<file path="src/rtl/bin_timer_pkg.sv">
// Shared types, default sizing and helpers for the binary down-timer.
package bin_timer_pkg;

    localparam int unsigned DEF_WIDTH = 4;
    localparam int unsigned DEF_MAX   = 14;

    typedef enum logic [1:0] {
        IDLE = 2'b00,
        RUN  = 2'b01,
        DONE = 2'b10
    } timer_state_e;

    // Clamp a requested reload value to the largest legal value.
    function automatic int unsigned sat(input int unsigned x, input int unsigned max);
        return (x > max) ? max : x;
    endfunction

endpackage

</file>
<file path="src/rtl/bin_down_timer_if.sv">
// Control/status bundle of bin_down_timer.
// Optional macro BIN_DOWN_TIMER_STICKY_EN adds the tc_sticky status bit.
interface bin_down_timer_if #(
    parameter int unsigned WIDTH = 4
) ();

    logic             load;
    logic [WIDTH-1:0] load_val;
    logic             start;
    logic             en;
    logic             auto_reload;
    logic [WIDTH-1:0] count;
    logic             tc;
    logic             busy;
    logic             done;
`ifdef BIN_DOWN_TIMER_STICKY_EN
    logic             tc_sticky;

    modport master (
        output load, load_val, start, en, auto_reload,
        input  count, tc, busy, done, tc_sticky
    );

    modport slave (
        input  load, load_val, start, en, auto_reload,
        output count, tc, busy, done, tc_sticky
    );
`else
    modport master (
        output load, load_val, start, en, auto_reload,
        input  count, tc, busy, done
    );

    modport slave (
        input  load, load_val, start, en, auto_reload,
        output count, tc, busy, done
    );
`endif

endinterface

</file>
<file path="src/rtl/bin_down_timer.sv">
// Loadable binary down-counter/timer with one-shot and periodic modes.
// Optional macro BIN_DOWN_TIMER_STICKY_EN adds a sticky terminal-count flag.
module bin_down_timer
    import bin_timer_pkg::*;
#(
    parameter int unsigned WIDTH = DEF_WIDTH,
    parameter int unsigned MAX   = DEF_MAX
) (
    input logic             clk,
    input logic             rst,
    bin_down_timer_if.slave tif
);

    timer_state_e     state_q, state_d;
    logic [WIDTH-1:0] count_q, count_d;
    logic [WIDTH-1:0] reload_q, reload_d;
    logic             tc_q, tc_d;
    logic [WIDTH-1:0] load_sat;
    logic             start_ok;

    assign load_sat = WIDTH'(sat(32'(tif.load_val), MAX));
    // A start is only honoured when no load competes and the timer is not already running.
    assign start_ok = tif.start && !tif.load && (state_q != RUN);

    // Next-state for FSM and counter datapath, priority load > start > en.
    always_comb begin
        state_d  = state_q;
        count_d  = count_q;
        reload_d = reload_q;
        tc_d     = 1'b0;
        if (tif.load) begin
            reload_d = load_sat;
            count_d  = load_sat;
            state_d  = IDLE;
        end else if (start_ok) begin
            count_d = reload_q;
            state_d = RUN;
        end else begin
            case (state_q)
                RUN: begin
                    if (tif.en) begin
                        if (count_q != '0) begin
                            count_d = count_q - WIDTH'(1);
                        end else begin
                            tc_d = 1'b1;
                            if (tif.auto_reload) begin
                                count_d = reload_q;
                            end else begin
                                state_d = DONE;
                            end
                        end
                    end
                end
                default: begin
                    state_d = state_q;
                end
            endcase
        end
    end

    // State and datapath registers with synchronous reset.
    always_ff @(posedge clk) begin
        if (rst) begin
            state_q  <= IDLE;
            count_q  <= '0;
            reload_q <= WIDTH'(MAX);
            tc_q     <= 1'b0;
        end else begin
            state_q  <= state_d;
            count_q  <= count_d;
            reload_q <= reload_d;
            tc_q     <= tc_d;
        end
    end

    assign tif.count = count_q;
    assign tif.tc    = tc_q;
    assign tif.busy  = (state_q == RUN);
    assign tif.done  = (state_q == DONE);

`ifdef BIN_DOWN_TIMER_STICKY_EN
    logic sticky_q, sticky_d;

    // Sticky flag: a terminal count on the same edge beats a clearing load/start.
    always_comb begin
        sticky_d = sticky_q;
        if (tif.load || start_ok) begin
            sticky_d = 1'b0;
        end
        if (tc_d) begin
            sticky_d = 1'b1;
        end
    end

    // Sticky flag register.
    always_ff @(posedge clk) begin
        if (rst) begin
            sticky_q <= 1'b0;
        end else begin
            sticky_q <= sticky_d;
        end
    end

    assign tif.tc_sticky = sticky_q;
`endif

endmodule

</file>
<file path="src/flat_wrapper.sv">
// flat-port wrapper written by rule: the top's interface ports become plain ports
module bin_down_timer_flat import bin_timer_pkg::*;
#(
    parameter int unsigned WIDTH = DEF_WIDTH,
    parameter int unsigned MAX   = DEF_MAX
)
  (clk, rst, tif_load, tif_load_val, tif_start, tif_en, tif_auto_reload, tif_count, tif_tc, tif_busy, tif_done);
  bin_down_timer_if #(.WIDTH(WIDTH)) tif_i ();
  input logic clk;
  input logic rst;
  input wire logic [$bits(tif_i.load)-1:0] tif_load;
  input wire logic [$bits(tif_i.load_val)-1:0] tif_load_val;
  input wire logic [$bits(tif_i.start)-1:0] tif_start;
  input wire logic [$bits(tif_i.en)-1:0] tif_en;
  input wire logic [$bits(tif_i.auto_reload)-1:0] tif_auto_reload;
  output wire logic [$bits(tif_i.count)-1:0] tif_count;
  output wire logic [$bits(tif_i.tc)-1:0] tif_tc;
  output wire logic [$bits(tif_i.busy)-1:0] tif_busy;
  output wire logic [$bits(tif_i.done)-1:0] tif_done;
  assign tif_i.load = tif_load;
  assign tif_i.load_val = tif_load_val;
  assign tif_i.start = tif_start;
  assign tif_i.en = tif_en;
  assign tif_i.auto_reload = tif_auto_reload;
  assign tif_count = tif_i.count;
  assign tif_tc = tif_i.tc;
  assign tif_busy = tif_i.busy;
  assign tif_done = tif_i.done;
  bin_down_timer #(.WIDTH(WIDTH), .MAX(MAX)) u_core (.clk(clk), .rst(rst), .tif(tif_i));
endmodule
</file>
<file path="config.mk">
export PLATFORM = asap7
export DESIGN_NAME = bin_down_timer_flat
export DESIGN_NICKNAME = d
export VERILOG_FILES = /design/src/rtl/bin_timer_pkg.sv /design/src/rtl/bin_down_timer_if.sv /design/src/rtl/bin_down_timer.sv /design/src/flat_wrapper.sv
export SDC_FILE = /design/constraint.sdc
export NUM_CORES = 1
export LEC_CHECK = 0
export ABC_AREA = 1
export BUFFER_PORTS_ARGS = -buffer_cell BUFx2_ASAP7_75t_R
export CAP_MARGIN = 20
export CORE_MARGIN = 0.75
export CORE_UTILIZATION = 48
export CORNER = TC
export DETAILED_ROUTE_END_ITERATION = 12
export PLACE_DENSITY = 0.75
export SLEW_MARGIN = 20
export SYNTH_ARGS = -nofsm -noshare
export SYNTH_HDL_FRONTEND = slang
export SYNTH_SLANG_ARGS = --single-unit
export TNS_END_PERCENT = 100
</file>
<file path="constraint.sdc">
# times in ps, capacitances in fF
create_clock -name clk -period 190 [get_ports clk]
set_input_delay 9.5 -clock clk [delete_from_list [all_inputs] [get_ports clk]]
set_output_delay 9.5 -clock clk [all_outputs]
set_load 5 [all_outputs]
</file>
==> impl_results.md, run 1 <==
- Status: finished, violations left
- Failing checks: setup timing
- CTS tree: built
- Sequential area share after synthesis: 29.9%
- Cell family with most CP delay: flip-flops
- Adder-Cell Fraction of Synth Area: 0%
- Row count: 17
- Maximum VDD drop: 4.97 mV
- Distinct cells, synth: 20
- Syn_nets: 102
- Setup Crit Path Kind: flip-flop to flip-flop
- Skew-Pair Late Insertion Delay: 42 ps
- # clock sinks: 11
- Setup slack after layout: -13.3 ps
- Worst-path fanout max: 6
- Layout area overhead: 41.6%
- Final ANT Viol Nets: 0
- Fin Setup TNS: -50.5 ps
- Skew final: 3.79 ps
- Nets@finish: 141
- # IOs: 17
- Share of cells above drive strength 1: 45.4%
- Number of CTS-inserted buffers: 3
- Core ar.: 21.6 sq um
- Relative slew slack: 84.1%
- XOR/XNOR share of the synthesized area: 1.49%
- Root Driver: BUFx2
- Hold WS: 3.39 ps
- Main combinational cell family by area after synthesis: simple AND/OR/NAND/NOR gates
- Buf/Inv on CP: 3
- Post-synthesis area per instance: 0.117 sq um
- DR pass1 iterations: 2
- Hpwl dp: 160 um
- Largest net degree at the start of global routing: 10
- Simple logic cell fraction of the synthesized area: 34.0%
- Routed len/inst: 1.16 um
- Slew @ Worst Pin: 50.8 ps
- Die height: 6.23 um
- RSZ-0062 raised after global routing: true
- Routed WL: 190 um
- Die ar.: 38.8 sq um
- Syn Std Cell Area: 10.7 sq um
- Max Slew Vio Count: 0
- Fin. Hold Viols: 0
- H-tree Lvls: 1
- Final period util: 107%
- Die Span X: 6.23 um
- CP max stage cell: DFFHQNx1
- Total Power: 0.217 mW
- Hold Crit Class: primary input to flip-flop
- Tot GR Track Use: 7.48%
- Layout Cells excl Fill: 164
- Synth Instances: 92
- Vias: 842
- Worst setup SP type: flip-flop
- Leakage: 13.3 nW
- Starting DRC count in detailed routing: 3
- Clock Tree Buf Depth: 2
- Placed instance count: 153
- CP peak stage delay: 71 ps
- Synth Warn #: 1
- PD cells: 14300 nW/um^2
- Max-cap viol count: 0
- Drt drc: 0
- Worst EP required: 218 ps
- Reg2reg setup slack: -13 ps
- Design Area, Final: 15.2 sq um
- Post-DP Area: 13.9 sq um
- Fin crit period: 203 ps
- Compound-Gate Fraction of Synth Area: 25.3%
- Critical path, cell by cell: INVx4, NOR2x2, NAND2x2, OAI21x1, BUFx6f, INVx5, NOR2x1, AOI21x1
- Clk slew on worst S/H paths: 25 ps
- Final Wtd Congestion: 0.469
- CP arrival: 232 ps
- Seq cells post-synth: 11
- First-pass GRT wire length: 338 um
- # setup viols final: 5
- Setup crit end kind: flip-flop
- Initial Util: 49.8%
- Vias/cell: 5.13
- Ant. Diodes: 0
- Total congestion overflow: 0
- Number of global-route vias before repair: 887
- Fmax: 4.92 GHz
- # port buffers: 16
state kept, by name, summed over array words and instances (netlist names):
| register | count |
|---|---|
| u_core.reload_q | 4 |
| u_core.tif.tc | 1 |
| u_core.tif.count | 4 |
| u_core.state_q | 2 |
cell families after synthesis:
| kind of cell | after synthesis |
|---|---|
| DFF | 11 |
| AOI/OAI and AO/OA | 23 |
| xor gates and xnor gates | 1 |
| buffers and inverters | 19 |
| and+or+nand+nor | 38 |
stage by stage:
step	setup WS (ps)	util [%]
6_report	-13.3	70.5
5_1_grt	-21.7	70.5
4_1_cts	-13.3	70.3
3_5_place_dp	-21.0	64.4
3_3_place_gp	-18.0	64.4
2_1_floorplan	-30.3	-
what timing repair did:
item | in CTS | in global routing
gates resized for setup | 5 | 2
setup buffers | 5 | 0
hold buffers | 2 | 0
setup endpoints to repair | 8 | 9
endpoints found under the hold margin | 2 | 0
pin swaps | 5 | 1
cells in the mapped netlist, drive strengths merged:
cell / number / share of area [%]
AND2: 8 / 6.5
OAI22: 1 / 1.4
XOR2: 1 / 1.5
NOR3: 2 / 3.0
DFFHQN: 11 / 30
OAI21: 11 / 12
AND3: 1 / 0.82
AO21: 2 / 1.6
INV: 17 / 7.9
BUF: 2 / 1.5
AOI21: 8 / 8.7
NAND2: 10 / 8.7
AOI211: 1 / 1.6
OR3: 4 / 3.3
NOR2: 13 / 12
power breakdown:
part / internal (mW) / switching (mW)
Combinational: 0.0341 / 0.0422
Sequential: 0.0736 / 0.00366
Clock: 0.0381 / 0.0252
Total: 0.146 / 0.0710
worst register-to-register path: stages, from the launching register on:
cell and delay, ps:
DFFHQNx1 71, INVx4 16, NOR2x2 17, NAND2x2 16
OAI21x1 12, BUFx6f 23, INVx5 11, NOR2x1 11
AOI21x1 13
path summary, 6_finish.rpt:
path,from,to,cells past startpoint
min,rst,u_core.tif.count[3]$_SDFFE_PP0P_,3
max,u_core.state_q[1]$_SDFFE_PP0P_,u_core.tif.count[2]$_SDFFE_PP0P_,8
min reg2reg,u_core.reload_q[1]$_SDFFE_PP1P_,u_core.tif.count[1]$_SDFFE_PP0P_,3
max reg2reg,u_core.state_q[1]$_SDFFE_PP0P_,u_core.tif.count[2]$_SDFFE_PP0P_,8
layout make-up:
class / instances / area (sq um)
Clock buffer: 4 / 0.423
Inverter: 17 / 0.889
Tap cell: 34 / 0.991
Multi-Input combinational cell: 62 / 6.63
Timing Repair Buffer: 36 / 3.05
Fill cell: 127 / 6.37
Sequential cell: 11 / 3.21
cell usage in the layout, fill, tap and decap left out, types with 3 or more instances in the layout:
master	count
AOI21x1	8
DFFHQNx1	11
OR3x1	4
OAI21x1	11
AND2x2	8
NAND2x1	8
INVx2	3
NOR2x2	3
BUFx3	19
INVx1	12
NOR2x1	10
BUFx2	18
routing by layer:
metal,track usage (%),up-vias,share of wire [%],routed length (um)
M1,-,364,-,-
M2,15.1,433,41,77
M3,15.5,36,48,92
M4,2.11,9,6.8,13
M5,3.64,0,3.7,7
M6,0,0,0,0
M7,0,-,0,0
Note: power is estimated with default switching activity, not from simulation.
==> run 2, diff against run 1 <==
--- a/config.mk
+++ b/config.mk
@@ -6,11 +6,12 @@
 export NUM_CORES = 1
 export LEC_CHECK = 0
 export ABC_AREA = 1
-export BUFFER_PORTS_ARGS = -buffer_cell BUFx2_ASAP7_75t_R
+export BUFFER_PORTS_ARGS = -buffer_cell BUFx4_ASAP7_75t_R
 export CAP_MARGIN = 20
 export CORE_MARGIN = 0.75
-export CORE_UTILIZATION = 48
+export CORE_UTILIZATION = 50
 export CORNER = TC
+export CTS_CLUSTER_SIZE = 16
 export DETAILED_ROUTE_END_ITERATION = 12
 export PLACE_DENSITY = 0.75
 export SLEW_MARGIN = 20
==> constraint.sdc (replaced) <==
# times in ps, capacitances in fF
create_clock -name clk -period 240 [get_ports clk]
set_input_delay 12 -clock clk [delete_from_list [all_inputs] [get_ports clk]]
set_output_delay 12 -clock clk [all_outputs]
set_load 5 [all_outputs]
==> impl_results.md, run 2 (same netlist as run 1, synthesis figures left out) <==
- Most common cell after layout, fill and taps aside: BUFx4 (was BUFx3)
- CP arrival: 260 ps (was 232 ps)
- Final period util: 93.1% (was 107%)
- Leakage: 10.9 nW (was 13.3 nW)
- Vias/cell: 5.59 (was 5.13)
- Fin Setup TNS: 0 ps (was -50.5 ps)
- RR Startpoint: u_core.tif.count[1]$_SDFFE_PP0P_ (was u_core.state_q[1]$_SDFFE_PP0P_)
- Total congestion overflow: 0 (unchanged)
- Root Driver: BUFx2 (unchanged)
- Post-CTS Setup Bufs: 0 (was 5)
- # clock sinks: 11 (unchanged)
- Number of CTS-inserted buffers: 3 (unchanged)
- CTS tree: built (unchanged)
- Clk slew on worst S/H paths: 23 ps (was 25 ps)
- Final Wtd Congestion: 0.507 (was 0.469)
- Starting DRC count in detailed routing: 15 (was 3)
- Skew final: 2.51 ps (was 3.79 ps)
- Fin crit period: 223 ps (was 203 ps)
- FF/Latch Area: 3.21 sq um (unchanged)
- Max Slew Vio Count: 0 (unchanged)
- Fin. Hold Viols: 0 (unchanged)
- Terminus of the critical flop-to-flop path: u_core.tif.count[3]$_SDFFE_PP0P_ (was u_core.tif.count[2]$_SDFFE_PP0P_)
- Drt drc: 0 (unchanged)
- H-tree Lvls: 1 (unchanged)
- Post-CTS resize count: 0 (was 5)
- Core ar.: 19.8 sq um (was 21.6 sq um)
- Slew @ Worst Pin: 74.3 ps (was 50.8 ps)
- Hold_sp: tif_load_val[1] (was rst)
- Reg2reg setup slack: 17 ps (was -13 ps)
- Post-Place Setup Slack: 18.7 ps (was -21.0 ps)
- Final ANT Viol Nets: 0 (unchanged)
- Status: complete, no violations (was finished, violations left)
- M2 wire length: 71 um (was 77 um)
- Ant. Diodes: 0 (unchanged)
- Maximum VDD drop: 3.12 mV (was 4.97 mV)
- DR pass1 iterations: 2 (unchanged)
- CP Capture Point: u_core.tif.count[3]$_SDFFE_PP0P_ (was u_core.tif.count[2]$_SDFFE_PP0P_)
- Layout area overhead: 26.6% (was 41.6%)
- Die ar.: 37.6 sq um (was 38.8 sq um)
- Setup slack after layout: 16.6 ps (was -13.3 ps)
- RSZ-0062 raised after global routing: false (was true)
- # port buffers: 16 (unchanged)
- Clock Tree Buf Depth: 2 (unchanged)
- Die height: 6.13 um (was 6.23 um)
- Hpwl dp: 156 um (was 160 um)
- Fmax: 4.48 GHz (was 4.92 GHz)
- Share of cells above drive strength 1: 33.0% (was 45.4%)
- CTS Hold Bufs: 1 (was 2)
- Worst-path fanout max: 6 (unchanged)
- Setup Crit Path Kind: flip-flop to flip-flop (unchanged)
- Row count: 16 (was 17)
- Relative slew slack: 76.8% (was 84.1%)
- Vias: 805 (was 842)
- Setup crit end kind: flip-flop (unchanged)
- Multi-input logic area: 6.52 sq um (was 6.63 sq um)
- Worst setup SP type: flip-flop (unchanged)
- Max-cap viol count: 0 (unchanged)
- Tot GR Track Use: 7.07% (was 7.48%)
- Routed WL: 191 um (was 190 um)
- Skew-Pair Late Insertion Delay: 41 ps (was 42 ps)
- Crit. Startpoint: u_core.tif.count[1]$_SDFFE_PP0P_ (was u_core.state_q[1]$_SDFFE_PP0P_)
- Hold Crit Class: primary input to flip-flop (unchanged)
- # setup viols final: 0 (was 5)
- M3 wire len: 98 um (was 92 um)
- Number of fill cells: 117 (was 127)
- # IOs: 17 (unchanged)
- Initial Util: 54.1% (was 49.8%)
- First-pass GRT wire length: 316 um (was 338 um)
- Most frequent cells in the layout: BUFx4 (16), INVx1 (14), NOR2x1 (11), OAI21x1 (11), DFFHQNx1 (11) (was BUFx3 (19), BUFx2 (18), INVx1 (12))
- M4 routed WL: 15 um (was 13 um)
- Largest net degree at the start of global routing: 12 (was 10)
- PD cells: 10900 nW/um^2 (was 14300 nW/um^2)
- Worst EP required: 276 ps (was 218 ps)
- Number of global-route vias before repair: 766 (was 887)
- Routed len/inst: 1.33 um (was 1.16 um)
- Nets@finish: 123 (was 141)
- Worst r2r path cells: 6 (was 8)
- Die Span X: 6.13 um (was 6.23 um)
## run 2: changes by cell type in the layout (fill, tap and decap cells not counted), moves of 2 or more
cell / delta
BUFx3: -18
BUFx2: -13
INVx1: +2
INVx2: -2
BUFx4: +16
BUFx6f: -2
## run 2: critical path, cell delays in order (launching register included)
cell and delay [ps]:
DFFHQNx1 64, NAND2x1 38, NOR3x1 26, OAI21x1 43, INVx4 17, NAND2x1 17, AOI21x1 12
## run 2: how the worst min path moves through the flow
stage                                                  end  cells past startpoint  slack (ps)
after floorplan            u_core.reload_q[0]$_SDFFE_PP0P_                      3          28
after global placement    u_core.tif.count[3]$_SDFFE_PP0P_                      2          38
after detailed placement  u_core.tif.count[3]$_SDFFE_PP0P_                      2          38
after CTS                 u_core.tif.count[3]$_SDFFE_PP0P_                      3           7
after global routing       u_core.reload_q[0]$_SDFFE_PP0P_                      4           7
final                      u_core.reload_q[0]$_SDFFE_PP0P_                      4           7
## run 2: through the flow
step	instances	power [mW]	hold WS, ps	utilization (%)	instance area (sq um)
2_1_floorplan	92	0.103	27.5	-	10.7
3_5_place_dp	139	0.115	38.1	66.7	13.2
6_report	144	0.149	7.21	68.5	13.6
5_1_grt	144	0.153	7.11	68.5	13.6
3_3_place_gp	139	0.114	38.3	66.7	13.2
4_1_cts	144	0.149	6.77	68.5	13.6
## run 2: metal layers
layer  global-route usage (%)  share of wire, %  up-vias
M7                          0                 0        -
M6                          0                 0        0
M5                       2.85               2.6        0
M4                       2.50               7.9        8
M3                       14.7                51       36
M2                       14.5                37      433
M1                          -                 -      328
## run 2: layout make-up
type	instances	area share, %
tap	32	6.87
timing repair buffer	18	13.2
inverter	17	6.22
multi-input combinational	62	48.0
clock buffer	4	2.15
sequential	11	23.6
## run 2: power by group
| part | internal [mW] | switching, mW | total (mW) |
|---|---|---|---|
| sequential | 0.0584 | 0.00312 | 0.0615 |
| clock | 0.0169 | 0.0190 | 0.0359 |
| combinational | 0.0211 | 0.0303 | 0.0514 |
| total | 0.0963 | 0.0524 | 0.149 |
==> run 3, diff against run 2 <==
--- a/config.mk
+++ b/config.mk
@@ -5,7 +5,7 @@
 export SDC_FILE = /design/constraint.sdc
 export NUM_CORES = 1
 export LEC_CHECK = 0
-export ABC_AREA = 1
+export ABC_AREA = 0
 export BUFFER_PORTS_ARGS = -buffer_cell BUFx4_ASAP7_75t_R
 export CAP_MARGIN = 20
 export CORE_MARGIN = 0.75
@@ -13,7 +13,8 @@
 export CORNER = TC
 export CTS_CLUSTER_SIZE = 16
 export DETAILED_ROUTE_END_ITERATION = 12
-export PLACE_DENSITY = 0.75
+export HOLD_SLACK_MARGIN = 10.0
+export PLACE_DENSITY = 0.76
 export SLEW_MARGIN = 20
 export SYNTH_ARGS = -nofsm -noshare
 export SYNTH_HDL_FRONTEND = slang
==> impl_results.md, run 3 <==
- Skew-Pair Late Insertion Delay: 41 ps (about the same)
- Fin crit period: 229 ps (was 223 ps)
- Count leader, synth: INVx1 (unchanged)
- Share of cells above drive strength 1: 47.5% (was 33.0%)
- Routed WL: 166 um (was 191 um)
- Max Slew Vio Count: 0 (unchanged)
- Synth Warn #: 1 (unchanged)
- Clock Tree Buf Depth: 2 (unchanged)
- Max-cap viol count: 0 (unchanged)
- Worst setup SP type: flip-flop (unchanged)
- Number of CTS-inserted buffers: 3 (unchanged)
- Hold Crit Class: primary input to flip-flop (unchanged)
- Syn_nets: 86 (was 102)
- H-tree Lvls: 1 (unchanged)
- Post-CTS Setup Bufs: 0 (unchanged)
- Skew final: 2.60 ps (was 2.51 ps)
- Hold EP: u_core.tif.count[2]$_SDFFE_PP0P_ (was u_core.reload_q[0]$_SDFFE_PP0P_)
- CP arrival: 259 ps (was 260 ps)
- Share of flip-flops with an asynchronous set or reset: 0% (unchanged)
- Cell accounting for the most synthesized area: DFFHQNx1 (unchanged)
- # clock sinks: 11 (unchanged)
- Core ar.: 18.9 sq um (was 19.8 sq um)
- Syn Std Cell Area: 9.62 sq um (was 10.7 sq um)
- Status: complete, no violations (unchanged)
- CTS tree: built (unchanged)
- Number of global-route vias before repair: 750 (was 766)
- Die ar.: 34.6 sq um (was 37.6 sq um)
- XOR/XNOR share of the synthesized area: 3.33% (was 1.49%)
- Compound-Gate Fraction of Synth Area: 24.4% (was 25.3%)
- Worst-path fanout max: 4 (was 6)
- Fin Setup TNS: 0 ps (unchanged)
- Final ANT Viol Nets: 0 (unchanged)
- Setup crit end kind: flip-flop (unchanged)
- Top_reg_cell synth: DFFHQNx1 (unchanged)
- Most frequent cell on the critical path: AND3x1 (was NAND2x1)
- Vias: 760 (was 805)
- Largest cells by area after synthesis: DFFHQNx1 (33%), INVx1 (5.5%), AND3x1 (4.5%) (was DFFHQNx1 (30%), OAI21x1 (12%), NOR2x1 (9.0%))
- Final period util: 95.3% (was 93.1%)
- Initial Util: 50.9% (was 54.1%)
- Nets@finish: 110 (was 123)
- CP max stage cell: DFFHQNx1 (unchanged)
- Row count: 16 (unchanged)
- Hpwl dp: 130 um (was 156 um)
- Seq cells post-synth: 11 (unchanged)
- Maximum VDD drop: 3.15 mV (was 3.12 mV)
- Most common cell after layout, fill and taps aside: BUFx4 (unchanged)
- Hold path depth: 3 (was 4)
- Layout Cells excl Fill: 131 (was 144)
- Root Driver: BUFx2 (unchanged)
- Setup Crit Path Kind: flip-flop to flip-flop (unchanged)
- Relative slew slack: 80.7% (was 76.8%)
- Number of fill cells: 113 (was 117)
- Ant. Diodes: 0 (unchanged)
- Vias/cell: 5.80 (was 5.59)
- Final Wtd Congestion: 0.493 (was 0.507)
- Worst r2r path cells: 5 (was 6)
- # IOs: 17 (unchanged)
- CP peak stage delay: 64 ps (about the same)
- RSZ-0062 raised after global routing: false (unchanged)
- Post-synth top area share: 33.3% (was 29.9%)
- Total congestion overflow: 0 (unchanged)
- Largest net degree at the start of global routing: 10 (was 12)
- Simple logic cell fraction of the synthesized area: 27.0% (was 34.0%)
- Tot GR Track Use: 6.86% (was 7.07%)
- Post-synthesis area per instance: 0.127 sq um (was 0.117 sq um)
- Main combinational cell family by area after synthesis: simple AND/OR/NAND/NOR gates (unchanged)
- Worst EP required: 270 ps (was 276 ps)
- Drt drc: 0 (unchanged)
- Clk slew on worst S/H paths: 22 ps (was 23 ps)
- Leakage: 10.5 nW (was 10.9 nW)
- Routed len/inst: 1.27 um (was 1.33 um)
- Synth Instances: 76 (was 92)
- Critical path, cell by cell: INVx1, AND3x1, AO211x2, AND3x1, AO33x2 (was NAND2x1, NOR3x1, OAI21x1, INVx4, NAND2x1, AOI21x1)
- Most frequent cells after synthesis: INVx1 (12), DFFHQNx1 (11), AND3x1 (5), AO21x1 (5) (was INVx1 (14), DFFHQNx1 (11), NOR2x1 (11), OAI21x1 (11), NAND2x1 (9))
- Die height: 5.89 um (was 6.13 um)
- Layout area overhead: 29.1% (was 26.6%)
- # port buffers: 16 (unchanged)
- Most frequent cells in the layout: BUFx4 (16), INVx1 (12), DFFHQNx1 (11) (was BUFx4 (16), INVx1 (14), NOR2x1 (11), OAI21x1 (11), DFFHQNx1 (11))
- Starting DRC count in detailed routing: 16 (was 15)
- RR Startpoint: u_core.state_q[0]$_SDFFE_PP0P_ (was u_core.tif.count[1]$_SDFFE_PP0P_)
- Distinct cells, synth: 27 (was 20)
- PD cells: 11600 nW/um^2 (was 10900 nW/um^2)
- Hold_sp: rst (was tif_load_val[1])
- Fmax: 4.37 GHz (was 4.48 GHz)
- Die Span X: 5.89 um (was 6.13 um)
- Terminus of the critical flop-to-flop path: u_core.tif.count[1]$_SDFFE_PP0P_ (was u_core.tif.count[3]$_SDFFE_PP0P_)
- Hold WS: 11.2 ps (was 7.21 ps)
- Slew @ Worst Pin: 61.9 ps (was 74.3 ps)
- # setup viols final: 0 (unchanged)
- Placed instance count: 125 (was 139)
- Adder-Cell Fraction of Synth Area: 0% (unchanged)
- Reg2reg setup slack: 11 ps (was 17 ps)
- DR pass1 iterations: 2 (unchanged)
- First-pass GRT wire length: 296 um (was 316 um)
- Fin. Hold Viols: 0 (unchanged)
- Buf/Inv on CP: 1 (unchanged)
- Cell family with most CP delay: compound AO/OA/AOI/OAI gates (was simple AND/OR/NAND/NOR gates)
- Sequential area share after synthesis: 33.3% (was 29.9%)
## run 3: cell types whose count changed in the layout (fill, tap and decap cells not counted), moves of 4 or more
| cell | before | now |
|---|---|---|
| AND2x2 | 8 | 3 |
| NOR2x1 | 11 | 4 |
| AND3x1 | 1 | 5 |
| NAND2x1 | 9 | 4 |
| OAI21x1 | 11 | 1 |
| AOI21x1 | 8 | 2 |
## run 3: area by class of cell
| type | count | area (sq um) | share of cell area, % |
|---|---|---|---|
| well taps | 32 | 0.933 | 7.51 |
| multi-input cells | 49 | 5.26 | 42.4 |
| inverters | 13 | 0.598 | 4.81 |
| repair buffers | 22 | 2.13 | 17.1 |
| clock buffers | 4 | 0.292 | 2.35 |
| flip-flops and latches | 11 | 3.21 | 25.8 |
## run 3: where the power goes
part | leakage, nW | switching [mW] | internal, mW | total, mW
Combinational | 7.72 | 0.0234 | 0.0247 | 0.0481
Clock | 0.273 | 0.0192 | 0.0169 | 0.0361
Sequential | 2.46 | 0.00196 | 0.0583 | 0.0603
Total | 10.5 | 0.0446 | 0.0999 | 0.144
## run 3: how the worst max path moves through the flow
stage / cells past startpoint / start / slack (ps) / endpoint
finish: 5 / u_core.state_q[0]$_SDFFE_PP0P_ / 11 / u_core.tif.count[1]$_SDFFE_PP0P_
global route: 5 / u_core.state_q[0]$_SDFFE_PP0P_ / 3 / u_core.tif.count[1]$_SDFFE_PP0P_
CTS: 5 / u_core.state_q[0]$_SDFFE_PP0P_ / 12 / u_core.tif.count[1]$_SDFFE_PP0P_
detailed placement: 5 / u_core.state_q[0]$_SDFFE_PP0P_ / 11 / u_core.tif.count[1]$_SDFFE_PP0P_
global placement: 5 / u_core.state_q[0]$_SDFFE_PP0P_ / 15 / u_core.tif.count[1]$_SDFFE_PP0P_
floorplan: 5 / u_core.state_q[0]$_SDFFE_PP0P_ / 20 / u_core.tif.count[1]$_SDFFE_PP0P_
## run 3: kinds of logic after synthesis
| family | Yosys count |
|---|---|
| AOI/OAI and AO/OA | 19 |
| xor gates and xnor gates | 2 |
| buffers and inverters | 16 |
| DFF | 11 |
| and+or+nand+nor | 28 |
## run 3: timing repair
action	CTS	global route
resized for setup	0	0
hold endpoints to repair	7	0
hold buffers	2	0
## run 3: stage by stage
stage	power [mW]	area, sq um	setup slack, ps	utilization [%]
floorplan	0.0983	9.62	19.8	-
global placement	0.110	12.0	14.9	63.4
detailed placement	0.110	12.0	10.6	63.4
CTS	0.145	12.4	12.4	65.7
global route	0.149	12.4	3.07	65.7
finish	0.144	12.4	11.4	65.7
## run 3: metal layers
metal | GRT usage [%] | vias up | routed length, um | share of wire [%]
M7 | 0 | - | 0 | 0
M4 | 2.22 | 14 | 16 | 9.6
M6 | 0 | 0 | 0 | 0
M3 | 12.9 | 55 | 76 | 46
M2 | 14.7 | 387 | 63 | 38
M1 | - | 304 | - | -
M5 | 4.10 | 0 | 9 | 5.4
## run 3: tightest hold or removal path, delay by kind of cell
family                 cells  cell delay, ps
buffers and inverters      2              40
AO/OA/AOI/OAI              1              14
